$ cat src/rtl/weight_mem_sequencer.sv
// Load/run sequencer for the banked weight memory: streams words into (layer, node) order,
// then sweeps layer addresses for the compute side. Define WEIGHT_SEQ_CHECKSUM_EN for the load checksum.
module weight_mem_sequencer #(
    parameter int LAYER_SIZE  = 4,
    parameter int LAYER_DEPTH = 4,
    parameter int BIT_SIZE    = 16
) (
    input  logic                           clk,
    input  logic                           rst_n,
    input  logic                           load_start,
    input  logic                           in_valid,
    input  logic [BIT_SIZE-1:0]            in_data,
    output logic                           in_ready,
    output logic                           mem_we,
    output logic [$clog2(LAYER_DEPTH)-1:0] mem_layer,
    output logic [$clog2(LAYER_SIZE)-1:0]  mem_node,
    output logic [BIT_SIZE-1:0]            mem_data,
    input  logic                           run_start,
    output logic                           layer_valid,
    input  logic                           layer_ack,
    output logic                           loaded,
    output logic                           busy,
    output logic                           done,
    output logic [BIT_SIZE-1:0]            checksum
);

    localparam int LW = $clog2(LAYER_DEPTH);
    localparam int NW = $clog2(LAYER_SIZE);

    localparam logic [NW-1:0] NODE_LAST  = NW'(LAYER_SIZE - 1);
    localparam logic [LW-1:0] LAYER_LAST = LW'(LAYER_DEPTH - 1);
    localparam logic [NW-1:0] NODE_ONE   = NW'(1);
    localparam logic [LW-1:0] LAYER_ONE  = LW'(1);

    typedef enum logic [1:0] {
        IDLE   = 2'd0,
        LOAD   = 2'd1,
        LOADED = 2'd2,
        RUN    = 2'd3
    } state_t;

    state_t        state;
    logic [NW-1:0] node_cnt;
    logic [LW-1:0] layer_cnt;
    logic          xfer;

    assign in_ready = (state == LOAD);
    assign xfer     = in_valid && in_ready;

    always_ff @(posedge clk or negedge rst_n) begin
        if (!rst_n) begin
            state       <= IDLE;
            node_cnt    <= '0;
            layer_cnt   <= '0;
            mem_we      <= 1'b0;
            mem_layer   <= '0;
            mem_node    <= '0;
            mem_data    <= '0;
            layer_valid <= 1'b0;
            loaded      <= 1'b0;
            busy        <= 1'b0;
            done        <= 1'b0;
        end else begin
            mem_we <= 1'b0;
            done   <= 1'b0;
            case (state)
                IDLE: begin
                    if (load_start) begin
                        state     <= LOAD;
                        node_cnt  <= '0;
                        layer_cnt <= '0;
                        busy      <= 1'b1;
                        loaded    <= 1'b0;
                    end
                end

                LOAD: begin
                    if (xfer) begin
                        mem_we    <= 1'b1;
                        mem_data  <= in_data;
                        mem_node  <= node_cnt;
                        mem_layer <= layer_cnt;
                        if (node_cnt == NODE_LAST) begin
                            node_cnt <= '0;
                            if (layer_cnt == LAYER_LAST) begin
                                layer_cnt <= '0;
                                state     <= LOADED;
                                loaded    <= 1'b1;
                                busy      <= 1'b0;
                            end else begin
                                layer_cnt <= layer_cnt + LAYER_ONE;
                            end
                        end else begin
                            node_cnt <= node_cnt + NODE_ONE;
                        end
                    end
                end

                LOADED: begin
                    // The final write is presented during the first LOADED cycle; addresses park at 0 afterwards.
                    mem_node  <= '0;
                    mem_layer <= '0;
                    if (load_start) begin
                        state     <= LOAD;
                        node_cnt  <= '0;
                        layer_cnt <= '0;
                        loaded    <= 1'b0;
                        busy      <= 1'b1;
                    end else if (run_start) begin
                        state       <= RUN;
                        layer_valid <= 1'b1;
                        busy        <= 1'b1;
                    end
                end

                RUN: begin
                    if (layer_ack) begin
                        if (mem_layer == LAYER_LAST) begin
                            state       <= LOADED;
                            layer_valid <= 1'b0;
                            done        <= 1'b1;
                            busy        <= 1'b0;
                            mem_layer   <= '0;
                        end else begin
                            mem_layer <= mem_layer + LAYER_ONE;
                        end
                    end
                end

                default: state <= IDLE;
            endcase
        end
    end

`ifdef WEIGHT_SEQ_CHECKSUM_EN
    always_ff @(posedge clk or negedge rst_n) begin
        if (!rst_n) begin
            checksum <= '0;
        end else if (load_start && (state == IDLE || state == LOADED)) begin
            checksum <= '0;
        end else if (xfer) begin
            checksum <= checksum + in_data;
        end
    end
`else
    assign checksum = '0;
`endif

endmodule

$ cat config.mk
export PLATFORM = ihp-sg13g2
export DESIGN_NAME = weight_mem_sequencer
export DESIGN_NICKNAME = d
export VERILOG_FILES = /design/src/rtl/weight_mem_sequencer.sv
export SDC_FILE = /design/constraint.sdc
export NUM_CORES = 1
export LEC_CHECK = 0
export BUFFER_PORTS_ARGS = -buffer_cell sg13g2_buf_2
export CORE_MARGIN = 22
export CORE_UTILIZATION = 49
export DETAILED_ROUTE_END_ITERATION = 7
export HOLD_SLACK_MARGIN = 0.15
export PLACE_DENSITY = 0.81
export SETUP_SLACK_MARGIN = 0.3
export SLEW_MARGIN = 20
export SYNTH_ARGS = -nofsm -noshare
export SYNTH_HDL_FRONTEND = slang
export SYNTH_SLANG_ARGS = --single-unit
export TNS_END_PERCENT = 20
$ cat constraint.sdc
create_clock -name clk -period 1.1 [get_ports clk]
set_input_delay 0.33 -clock clk [delete_from_list [all_inputs] [get_ports clk]]
set_output_delay 0.33 -clock clk [all_outputs]
set_load 0.01 [all_outputs]
==> impl_metrics.toml, run 1 <==
[run_status]
outcome = "finished, final reports clean"

[placed_design]
globalplace.congestion = 0.5801
dp_hpwl_um = 4632
post_place_setup_slack_ns = 0.04871
port_buffers = 47
placedCellCount = 189

[floorplan]
die_height_um = 116.6
tapCellCount = 0
core_area_um2 = 5206
start_util_pct = 49.67
ios = 64
die_footprint_um2 = 13600
site_row_count = 19
floorplan.die.width_um = 116.6

[final_layout]
final_net_count = 229
areaGrowthSynthToFinish_pct = 28.00
final_cells = 207
layout-drive-gt1-share_pct = 33.82
insertedDiodeCount = 0
final_core_util_pct = 63.58
filler_cells_inserted = 274

[sta]
setup_viol = 0
rsz0062_at_grt = "yes"
final_hold_violating_endpoints = 0
max_clock_freq_mhz = 1050
fin_setup_tns_ns = 0
final.setup.worst_slack_ns = 0.1475
timing.final.crit_period_ns = 0.9525
worst_slew_margin_rel_pct = 91.39
max_fanout_violation_count = 0
timing_worst_slew_pin_value_ns = 0.2160
hold_ws_ns = 0.3047
fin_crit_sh_pct = 86.59
finalMaxSlewViolations = 0
clock-skew-final_ns = 0.003213

[setup_path]
critical_path_required_ns = 0.77
timing.rr.start = "busy"
rrSetupSlack_ns = 0.20
rr_worst_depth = 4
path_max_fanout = 3
worstSetupPathType = "reg -> out"
start_kind = "flop"
reg2reg_to = "layer_cnt[0]"
cp-end-kind = "output port"
worst-endpoint-arrival_ns = 0.62

[synth]
simple_gate_share_of_the_synthesized_area_pct = 14.53
seq_area_frac_synth_pct = 56.85
syn-cell-area_um2 = 2586
synth_cell_type_count = 23
total_number_of_yosys_warnings = 1
synthMuxAreaShare_pct = 11.23
fraction_of_the_mapped_netlist_area_in_compound_gates_pct = 7.574
synth_comb_area_leader = "simple AND/OR/NAND/NOR gates"
synth_xor_area_share_pct = 1.123
postSynthRegisterBits = 30
syn_avg_cell_area_um2 = 19.15
synthCells = 135

[power]
swShare_pct = 25.00
seq_power_share_pct = 56.0
p_int_mw = 3.110
peak_vdd_ir_v = 0.007688
comb_power_share_pct = 30.9
power_switching_mw = 1.037
power_frac_clock_pct = 13.1
power_per_cell_area_nw_per_um2 = 1253
leakagePower_nw = 138.2

[route]
drt_iter0_markers = 42
via_per_inst = 5.585
drcViolationCount = 0
drt-total-wl_um = 5773
drtAntennaViolNets = 0
wl_per_cell_um = 27.89
detailedRoute.firstPassIterationCount = 4
via_count = 1156

[hold_path]
min_delay_path_depth = 2
min-delay-path-class = "reg -> reg"
min_from = "layer_valid"
hold_path_end = "layer_valid"

[run]
drv.max_cap_violation_count = 0

[global_route]
grt_first_pass_wirelength_um = 8704
grt_max_degree = 9
grt.overflow.total = 0
grt_resource_usage_total_pct = 6.037
grt_antenna_before_repair = 0
first_global_vias = 1242

[clocking]
ctsRootBufferMaster = "buf_4"
clock_sinks = 30
tritoncts = "built"
clockBufferDepth = 2
quantity_of_hold_fixing_buffers_added_after_cts = 0
cts_htree_levels = 3
cts_made_buffers = 9
clkTransAtPathRegs_ns = 0.04
insertion_delay_ns = 0.21
## cell usage after synthesis, drive strengths merged
cell / n / share of area [%]
and2: 4 / 1.4
a21o: 2 / 0.98
a22oi: 4 / 1.7
xor2: 1 / 0.56
mux2: 16 / 11
or3: 1 / 0.49
tielo: 1 / 0.28
dfrbpq: 30 / 57
or4: 1 / 0.56
nand3: 7 / 2.5
nand4: 5 / 2.1
nor2: 4 / 1.1
a21oi: 6 / 2.1
nand2b: 4 / 1.4
inv: 6 / 1.3
nor2b: 3 / 1.1
nand3b: 4 / 2.0
buf: 20 / 7.2
nand2: 7 / 2.0
xnor2: 1 / 0.56
o21ai: 8 / 2.8
## metal layers
metal / track usage [%] / up-vias / routed length (um)
Metal4: 0 / 0 / 42
Metal1: - / 606 / -
Metal5: 0 / - / 0
Metal3: 10.19 / 14 / 2692
Metal2: 14.48 / 536 / 3039
## flip-flops by register name (all words and copies together), names as in the netlist
name and count:
done 1, layer_valid 1, mem_node 2, busy 1, loaded 1, node_cnt 2, mem_we 1, mem_layer 2
state 1, layer_cnt 2, mem_data 16
## final cells by class
cell class	instances	area [um^2]	area share [%]
multi-input combinational	78	898.1	27.14
clock buffer	9	130.6	3.947
sequential	30	1477	44.63
timing repair buffer	66	642.3	19.41
tie	16	116.1	3.509
clock inverter	2	10.89	0.3289
inverter	6	34.47	1.042
## layout by cell type (no fill, tap or decap), drive strengths merged
master,synthesis,routed
and2,4,4
inv,6,8
nand3b,4,4
xnor2,1,1
dfrbpq,30,30
a22oi,4,4
or3,1,1
a21o,2,2
nand3,7,7
nor2,4,4
buf,20,75
tielo,1,16
nor2b,3,3
mux2,16,16
nand2,7,7
a21oi,6,6
nand2b,4,4
or4,1,1
nand4,5,5
o21ai,8,8
xor2,1,1
## logic make-up after synthesis
logic type | Yosys count
AND/OR/NAND/NOR | 40
flip-flops | 30
buffers and inverters | 26
AO/OA/AOI/OAI | 20
multiplexers | 16
XOR/XNOR | 2
other | 1
## metrics by stage
| stage | instance area [um^2] | power (mW) |
|---|---|---|
| 2_1_floorplan | 2694 | 2.959 |
| 3_3_place_gp | 3025 | 3.394 |
| 3_5_place_dp | 3025 | 3.459 |
| 4_1_cts | 3270 | 4.105 |
| 5_1_grt | 3309 | 4.354 |
| 6_report | 3309 | 4.147 |
## what timing repair did
| item | 4_1_cts | 5_1_grt |
|---|---|---|
| resized for setup | 12 | 5 |
| hold endpoints to repair | 0 | 0 |
| pin swaps | 2 | 0 |
| endpoints found under the setup margin | 54 | 54 |
| setup buffers | 5 | 2 |
## worst max-delay path, stage by stage, from the launching register on
cell      delay (ns)
dfrbpq_2        0.20
nor2b_2         0.11
buf_2           0.10
## worst max-delay path by stage
| stage | from | slack (ns) | depth (start not counted) | end |
|---|---|---|---|---|
| after floorplan | in_valid | 0.24 | 4 | mem_data[12] |
| after global placement | in_valid | 0.1 | 4 | mem_data[1] |
| after detailed placement | in_valid | 0.05 | 4 | layer_cnt[1] |
| after CTS | busy | 0.15 | 2 | in_ready |
| after global routing | busy | 0.11 | 2 | in_ready |
| final | busy | 0.15 | 2 | in_ready |
## power by group through the flow
stage,Combinational (mW),Clock [mW],Sequential [mW]
6_report,1.28,0.544,2.32
5_1_grt,1.39,0.599,2.36
4_1_cts,1.22,0.556,2.33
3_5_place_dp,1.11,0,2.35
3_3_place_gp,1.07,0,2.32
2_1_floorplan,0.587,0,2.37
Note: power is estimated with default switching activity, not from simulation.
==> run 2: changes to the inputs <==
--- a/config.mk
+++ b/config.mk
@@ -9,6 +9,7 @@
 export CORE_MARGIN = 22
-export CORE_UTILIZATION = 49
+export CORE_UTILIZATION = 50
 export DETAILED_ROUTE_END_ITERATION = 7
 export HOLD_SLACK_MARGIN = 0.15
-export PLACE_DENSITY = 0.81
+export PLACE_DENSITY = 0.83
+export RECOVER_POWER = 25
 export SETUP_SLACK_MARGIN = 0.3
==> constraint.sdc (replaced) <==
create_clock -name clk -period 1.2 [get_ports clk]
set_input_delay 0.36 -clock clk [delete_from_list [all_inputs] [get_ports clk]]
set_output_delay 0.36 -clock clk [all_outputs]
set_load 0.1 [all_outputs]
==> run 2 against run 1 <==
Total power rose by 38%. Global-route usage rose by 0.19 points. Wire length rose by 17%. Register-to-register slack improved by 0.02 ns. Sequential power fell by 5%. Hold slack improved by 0.011 ns. Count of clock-buffer cells in the layout rose by 5. Die area fell by 1.2%. Sequential share of layout area fell by 4.3 points. First-iteration DRC count rose to 2.6 times the previous value. Critical endpoint unchanged. Largest cell class unchanged. Largest power group is now combinational cells.
==> impl_metrics.toml, run 2 (same netlist as run 1, synthesis figures left out) <==
[floorplan]
die_footprint_um2 = 13440
floorplan.die.width_um = 115.9
ios = 64
start_util_pct = 53.13
core_area_um2 = 4866
die_height_um = 115.9
tapCellCount = 0
site_row_count = 18

[sta]
max_fanout_violation_count = 0
finalMaxSlewViolations = 0
timing_worst_slew_pin_value_ns = 0.2235
max_clock_freq_mhz = 964.9
rsz0062_at_grt = "yes"
fin_crit_sh_pct = 86.36
clock-skew-final_ns = 0.008041
timing.final.crit_period_ns = 1.036
final.setup.worst_slack_ns = 0.1636
worst_slew_margin_rel_pct = 91.09
setup_viol = 0
final_hold_violating_endpoints = 0

[run]
drv.max_cap_violation_count = 0

[final_layout]
most-common-layout-cells = "buf_2, buf_1, dfrbpq_1, mux2_1, tielo"
final_net_count = 234
final_cells = 217
largest_register_ffs = 16
layout.cells.most_common = "buf_2"
layout-drive-gt1-share_pct = 35.02
largest_register_by_flop_count = "mem_data"
areaGrowthSynthToFinish_pct = 42.95
insertedDiodeCount = 0

[power]
power_total_mw = 5.718
peak_vdd_ir_v = 0.007504
comb_power_share_pct = 51.2
seq_power_share_pct = 38.7
swShare_pct = 41.97
power_frac_clock_pct = 10.1
power_per_cell_area_nw_per_um2 = 1547
leakagePower_nw = 110.1
power_switching_mw = 2.400
p_int_mw = 3.318

[route]
via_count = 1330
via_per_inst = 6.129
drtAntennaViolNets = 0
drt-total-wl_um = 6763
drcViolationCount = 0
drt_iter0_markers = 110
detailedRoute.firstPassIterationCount = 4
wl_per_cell_um = 31.17

[placed_design]
port_buffers = 47
placedCellCount = 189
dp_hpwl_um = 4502
globalplace.congestion = 0.5825
post_place_setup_slack_ns = 0.06864

[clocking]
clkTransAtPathRegs_ns = 0.04
tritoncts = "built"
clockBufferDepth = 2
cts_made_buffers = 9
insertion_delay_ns = 0.21
cts_htree_levels = 3
quantity_of_hold_fixing_buffers_added_after_cts = 0
ctsRootBufferMaster = "buf_4"
clock_sinks = 30

[setup_path]
path_buf_inv = 1
worst_stage_delay_on_the_critical_path_ns = 0.20
worst-endpoint-arrival_ns = 0.68
path_max_fanout = 3
start_kind = "flop"
critical_path_required_ns = 0.84
cpMaxStageDelayCell = "dfrbpq_2"
worstSetupPathType = "reg -> out"
cp-end-kind = "output port"
delay_heaviest_family_cp = "flip-flops"
crit_chain = "nor2b_2, buf_16"

[global_route]
grt_antenna_before_repair = 0
grt_first_pass_wirelength_um = 9122
grt_resource_usage_total_pct = 6.230
first_global_vias = 1260
grt.overflow.total = 0
grt_max_degree = 9

[run_status]
outcome = "finished, final reports clean"

[hold_path]
min-delay-path-class = "reg -> reg"
## run 2: cell count changes in the layout (fill, tap and decap cells not counted), moves of 8 or more
cell	before	now
buf_1	12	24
buf_16	0	8
buf_2	47	37
dfrbpq_1	26	18
dfrbpq_2	4	12
## run 2: power by group through the flow
stage | registers [mW] | logic, mW | clock network, mW
3_3_place_gp | 2.14 | 2.37 | 0
3_5_place_dp | 2.15 | 2.41 | 0
4_1_cts | 2.17 | 2.68 | 0.582
5_1_grt | 2.25 | 3.04 | 0.620
2_1_floorplan | 3.34 | 0.679 | 0
6_report | 2.21 | 2.93 | 0.577
## run 2: area by class of cell
class | instances | area [um^2]
Tie cell | 16 | 116.1
Clock inverter | 2 | 10.89
Fill cell | 186 | 1170
Inverter | 6 | 32.66
Clock buffer | 14 | 166.9
Multi-Input combinational cell | 78 | 903.6
Timing Repair Buffer | 71 | 974.3
Sequential cell | 30 | 1491
## run 2: path summary, 6_finish.rpt
path | start | to | slack [ns] | cells past startpoint
max | busy | in_ready | 0.16 | 2
min | loaded | loaded | 0.32 | 2
max reg2reg | state[1] | busy | 0.22 | 5
min reg2reg | loaded | loaded | 0.32 | 2
max in group asynchronous | rst_n | node_cnt[0] | 0.45 | 2
min in group asynchronous | rst_n | loaded | 0.45 | 1
## run 2: worst min-delay path, cell delays in order (launching register included)
cell      delay [ns]
dfrbpq_2        0.20
inv_1           0.04
a21oi_1         0.05
## run 2: what timing repair did
action | 4_1_cts | 5_1_grt
gates resized for setup | 26 | 17
setup endpoints to repair | 45 | 54
setup buffers | 7 | 5
pin swaps | 0 | 1
## run 2: metrics by stage
step | instance area (um^2) | util (%) | TNS (ns) | hold slack [ns]
after floorplan | 2700 | - | -0.1137 | 0.2905
after detailed placement | 3090 | 63.50 | 0 | 0.2961
final | 3696 | 75.95 | 0 | 0.3152
after CTS | 3522 | 72.37 | 0 | 0.3182
after global routing | 3696 | 75.95 | 0 | 0.3273
after global placement | 3090 | 63.50 | 0 | 0.2855
## run 2: per-layer routing
layer / routed length (um) / track usage (%)
Metal5: 0 / 0
Metal4: 600 / 0.3483
Metal3: 2763 / 8.699
Metal2: 3399 / 17.00
==> run 3: changes to the inputs <==
- CAP_MARGIN: not set -> 10
- CORE_MARGIN: 22 -> not set
- SETUP_SLACK_MARGIN: 0.3 -> not set
==> run 3 against run 2 <==
First-iteration DRC count increased by 0.91%. Sequential share of layout area is 4.4 points higher. Die area is 15% lower. Critical endpoint unchanged. Largest cell class unchanged. Largest power group unchanged. Highest routed layer is now Metal5.
==> impl_metrics.toml, run 3 (same netlist as run 1, synthesis figures left out) <==
[sta]
max_fanout_violation_count = 0
timing.final.crit_period_ns = 1.121
clock-skew-final_ns = 0.006396
timing_worst_slew_pin_value_ns = 0.2265
finalMaxSlewViolations = 0
final_hold_violating_endpoints = 0
worst_slew_margin_rel_pct = 90.97
rsz0062_at_grt = "no"
max_clock_freq_mhz = 891.7
fin_crit_sh_pct = 93.46
hold_ws_ns = 0.3048
setup_viol = 0

[floorplan]
start_util_pct = 53.13
floorplan.die.width_um = 106.9
ios = 64
core_area_um2 = 4866
tapCellCount = 0
die_footprint_um2 = 11430
die_height_um = 106.9
site_row_count = 18

[setup_path]
rrSetupSlack_ns = 0.27
rr_worst_depth = 4
crit_chain = "nor2b_2, buf_16"
crit_start = "busy"
worst_stage_delay_on_the_critical_path_ns = 0.23
crit_path_end = "in_ready"
start_kind = "flop"
worstSetupPathType = "reg -> out"
worst-endpoint-arrival_ns = 0.76
critical_path_required_ns = 0.84
cp-end-kind = "output port"
reg2reg_to = "mem_node[1]"
timing.rr.start = "state[1]"
cpMaxStageDelayCell = "dfrbpq_2"
path_max_fanout = 8

[route]
wl_per_cell_um = 24.73
detailedRoute.firstPassIterationCount = 4
drt-total-wl_um = 5143
via_per_inst = 5.457
drtAntennaViolNets = 0
route.metal3.wl_um = 2139
top_layer_used = "Metal5"
drcViolationCount = 0
via_count = 1135
wl_metal2_um = 2874
wl_metal4_um = 120
drt_iter0_markers = 111

[final_layout]
layout-drive-gt1-share_pct = 28.85
insertedDiodeCount = 0
largest_register_by_flop_count = "mem_data"
layout.area.seq_um2 = 1471
final_net_count = 225
filler_cells_inserted = 231
largest_register_ffs = 16
areaGrowthSynthToFinish_pct = 27.16
final_area_um2 = 3288
layout.cells.most_common = "buf_2"
multi_input_area_um2 = 894.5
most-common-layout-cells = "buf_2, dfrbpq_1, buf_1, mux2_1, tielo"

[power]
leakagePower_nw = 121.4
power_switching_mw = 2.241
swShare_pct = 43.78
seq_power_share_pct = 41.8
comb_power_share_pct = 46.9
power_per_cell_area_nw_per_um2 = 1557
power_frac_clock_pct = 11.3
peak_vdd_ir_v = 0.01670
p_int_mw = 2.877

[placed_design]
dp_hpwl_um = 4176
detailed_place.area_um2 = 3090
port_buffers = 47
globalplace.congestion = 0.5609

[clocking]
quantity_of_hold_fixing_buffers_added_after_cts = 0
insertion_delay_ns = 0.21
cts_htree_levels = 3
post_cts_resized = 0
clock_sinks = 30
ctsRootBufferMaster = "buf_4"
clockBufferDepth = 2
cts_made_buffers = 9
tritoncts = "built"
clkTransAtPathRegs_ns = 0.04

[global_route]
grt_first_pass_wirelength_um = 7804
grt_resource_usage_total_pct = 6.445
grt.overflow.total = 0
grt_max_degree = 9
grt_antenna_before_repair = 0
first_global_vias = 1160

[run]
drv.max_cap_violation_count = 0

[hold_path]
min-delay-path-class = "reg -> reg"

[run_status]
outcome = "finished, final reports clean"
-- run 3: cell types whose count changed in the layout (fill, tap and decap cells not counted), moves of 2 or more --
cell / previous run / this run
dfrbpq_1: 18 / 29
dfrbpq_2: 12 / 1
buf_2: 37 / 46
buf_16: 8 / 1
buf_8: 4 / 1
buf_4: 12 / 10
buf_1: 24 / 18
-- run 3: worst min path at each step --
stage	startpoint	endpoint	slack (ns)	cells past startpoint
after floorplan	node_cnt[1]	node_cnt[1]	0.29	2
after global placement	mem_node[1]	mem_node[1]	0.29	2
after detailed placement	layer_valid	layer_valid	0.30	2
after CTS	loaded	loaded	0.31	2
after global routing	in_data[4]	mem_data[4]	0.32	2
final	layer_valid	layer_valid	0.30	2
-- run 3: critical path, delay by kind of cell, from the launching register on --
family	cells	cell delay (ns)
simple gates	1	0.19
flops	1	0.23
buf+inv	1	0.13
-- run 3: repair_timing --
item	CTS	global route
setup buffers	0	3
endpoints found under the setup margin	0	1
endpoints found under the hold margin	0	0
-- run 3: per-stage QoR --
stage	TNS (ns)	setup WS, ns	std cells	power [mW]	util (%)
6_report	0	0.07854	208	5.117	67.56
5_1_grt	0	0.01182	208	5.304	67.56
4_1_cts	0	0.03542	205	5.124	67.15
3_5_place_dp	0	0.09942	189	4.547	63.50
3_3_place_gp	0	0.1290	189	4.494	63.50
2_1_floorplan	-0.1314	-0.04111	150	4.021	-
-- run 3: cell type report --
type | count | share of cell area (%)
clock buffers | 14 | 5.077
clock inverters | 2 | 0.3311
inverters | 6 | 0.9934
multi-input cells | 78 | 27.21
flip-flops and latches | 30 | 44.76
tie cells | 16 | 3.532
repair buffers | 62 | 18.10
-- run 3: power groups by stage --
| stage | Clock (mW) | Combinational, mW | Sequential (mW) |
|---|---|---|---|
| final | 0.576 | 2.40 | 2.14 |
| after global placement | 0 | 2.36 | 2.14 |
| after CTS | 0.587 | 2.39 | 2.14 |
| after global routing | 0.626 | 2.49 | 2.19 |
| after floorplan | 0 | 0.680 | 3.34 |
| after detailed placement | 0 | 2.39 | 2.16 |
-- run 3: routing by layer --
layer	up-vias	GRT usage (%)
Metal5	-	0
Metal1	601	-
Metal3	25	9.710
Metal2	505	16.92
Metal4	4	0.04283
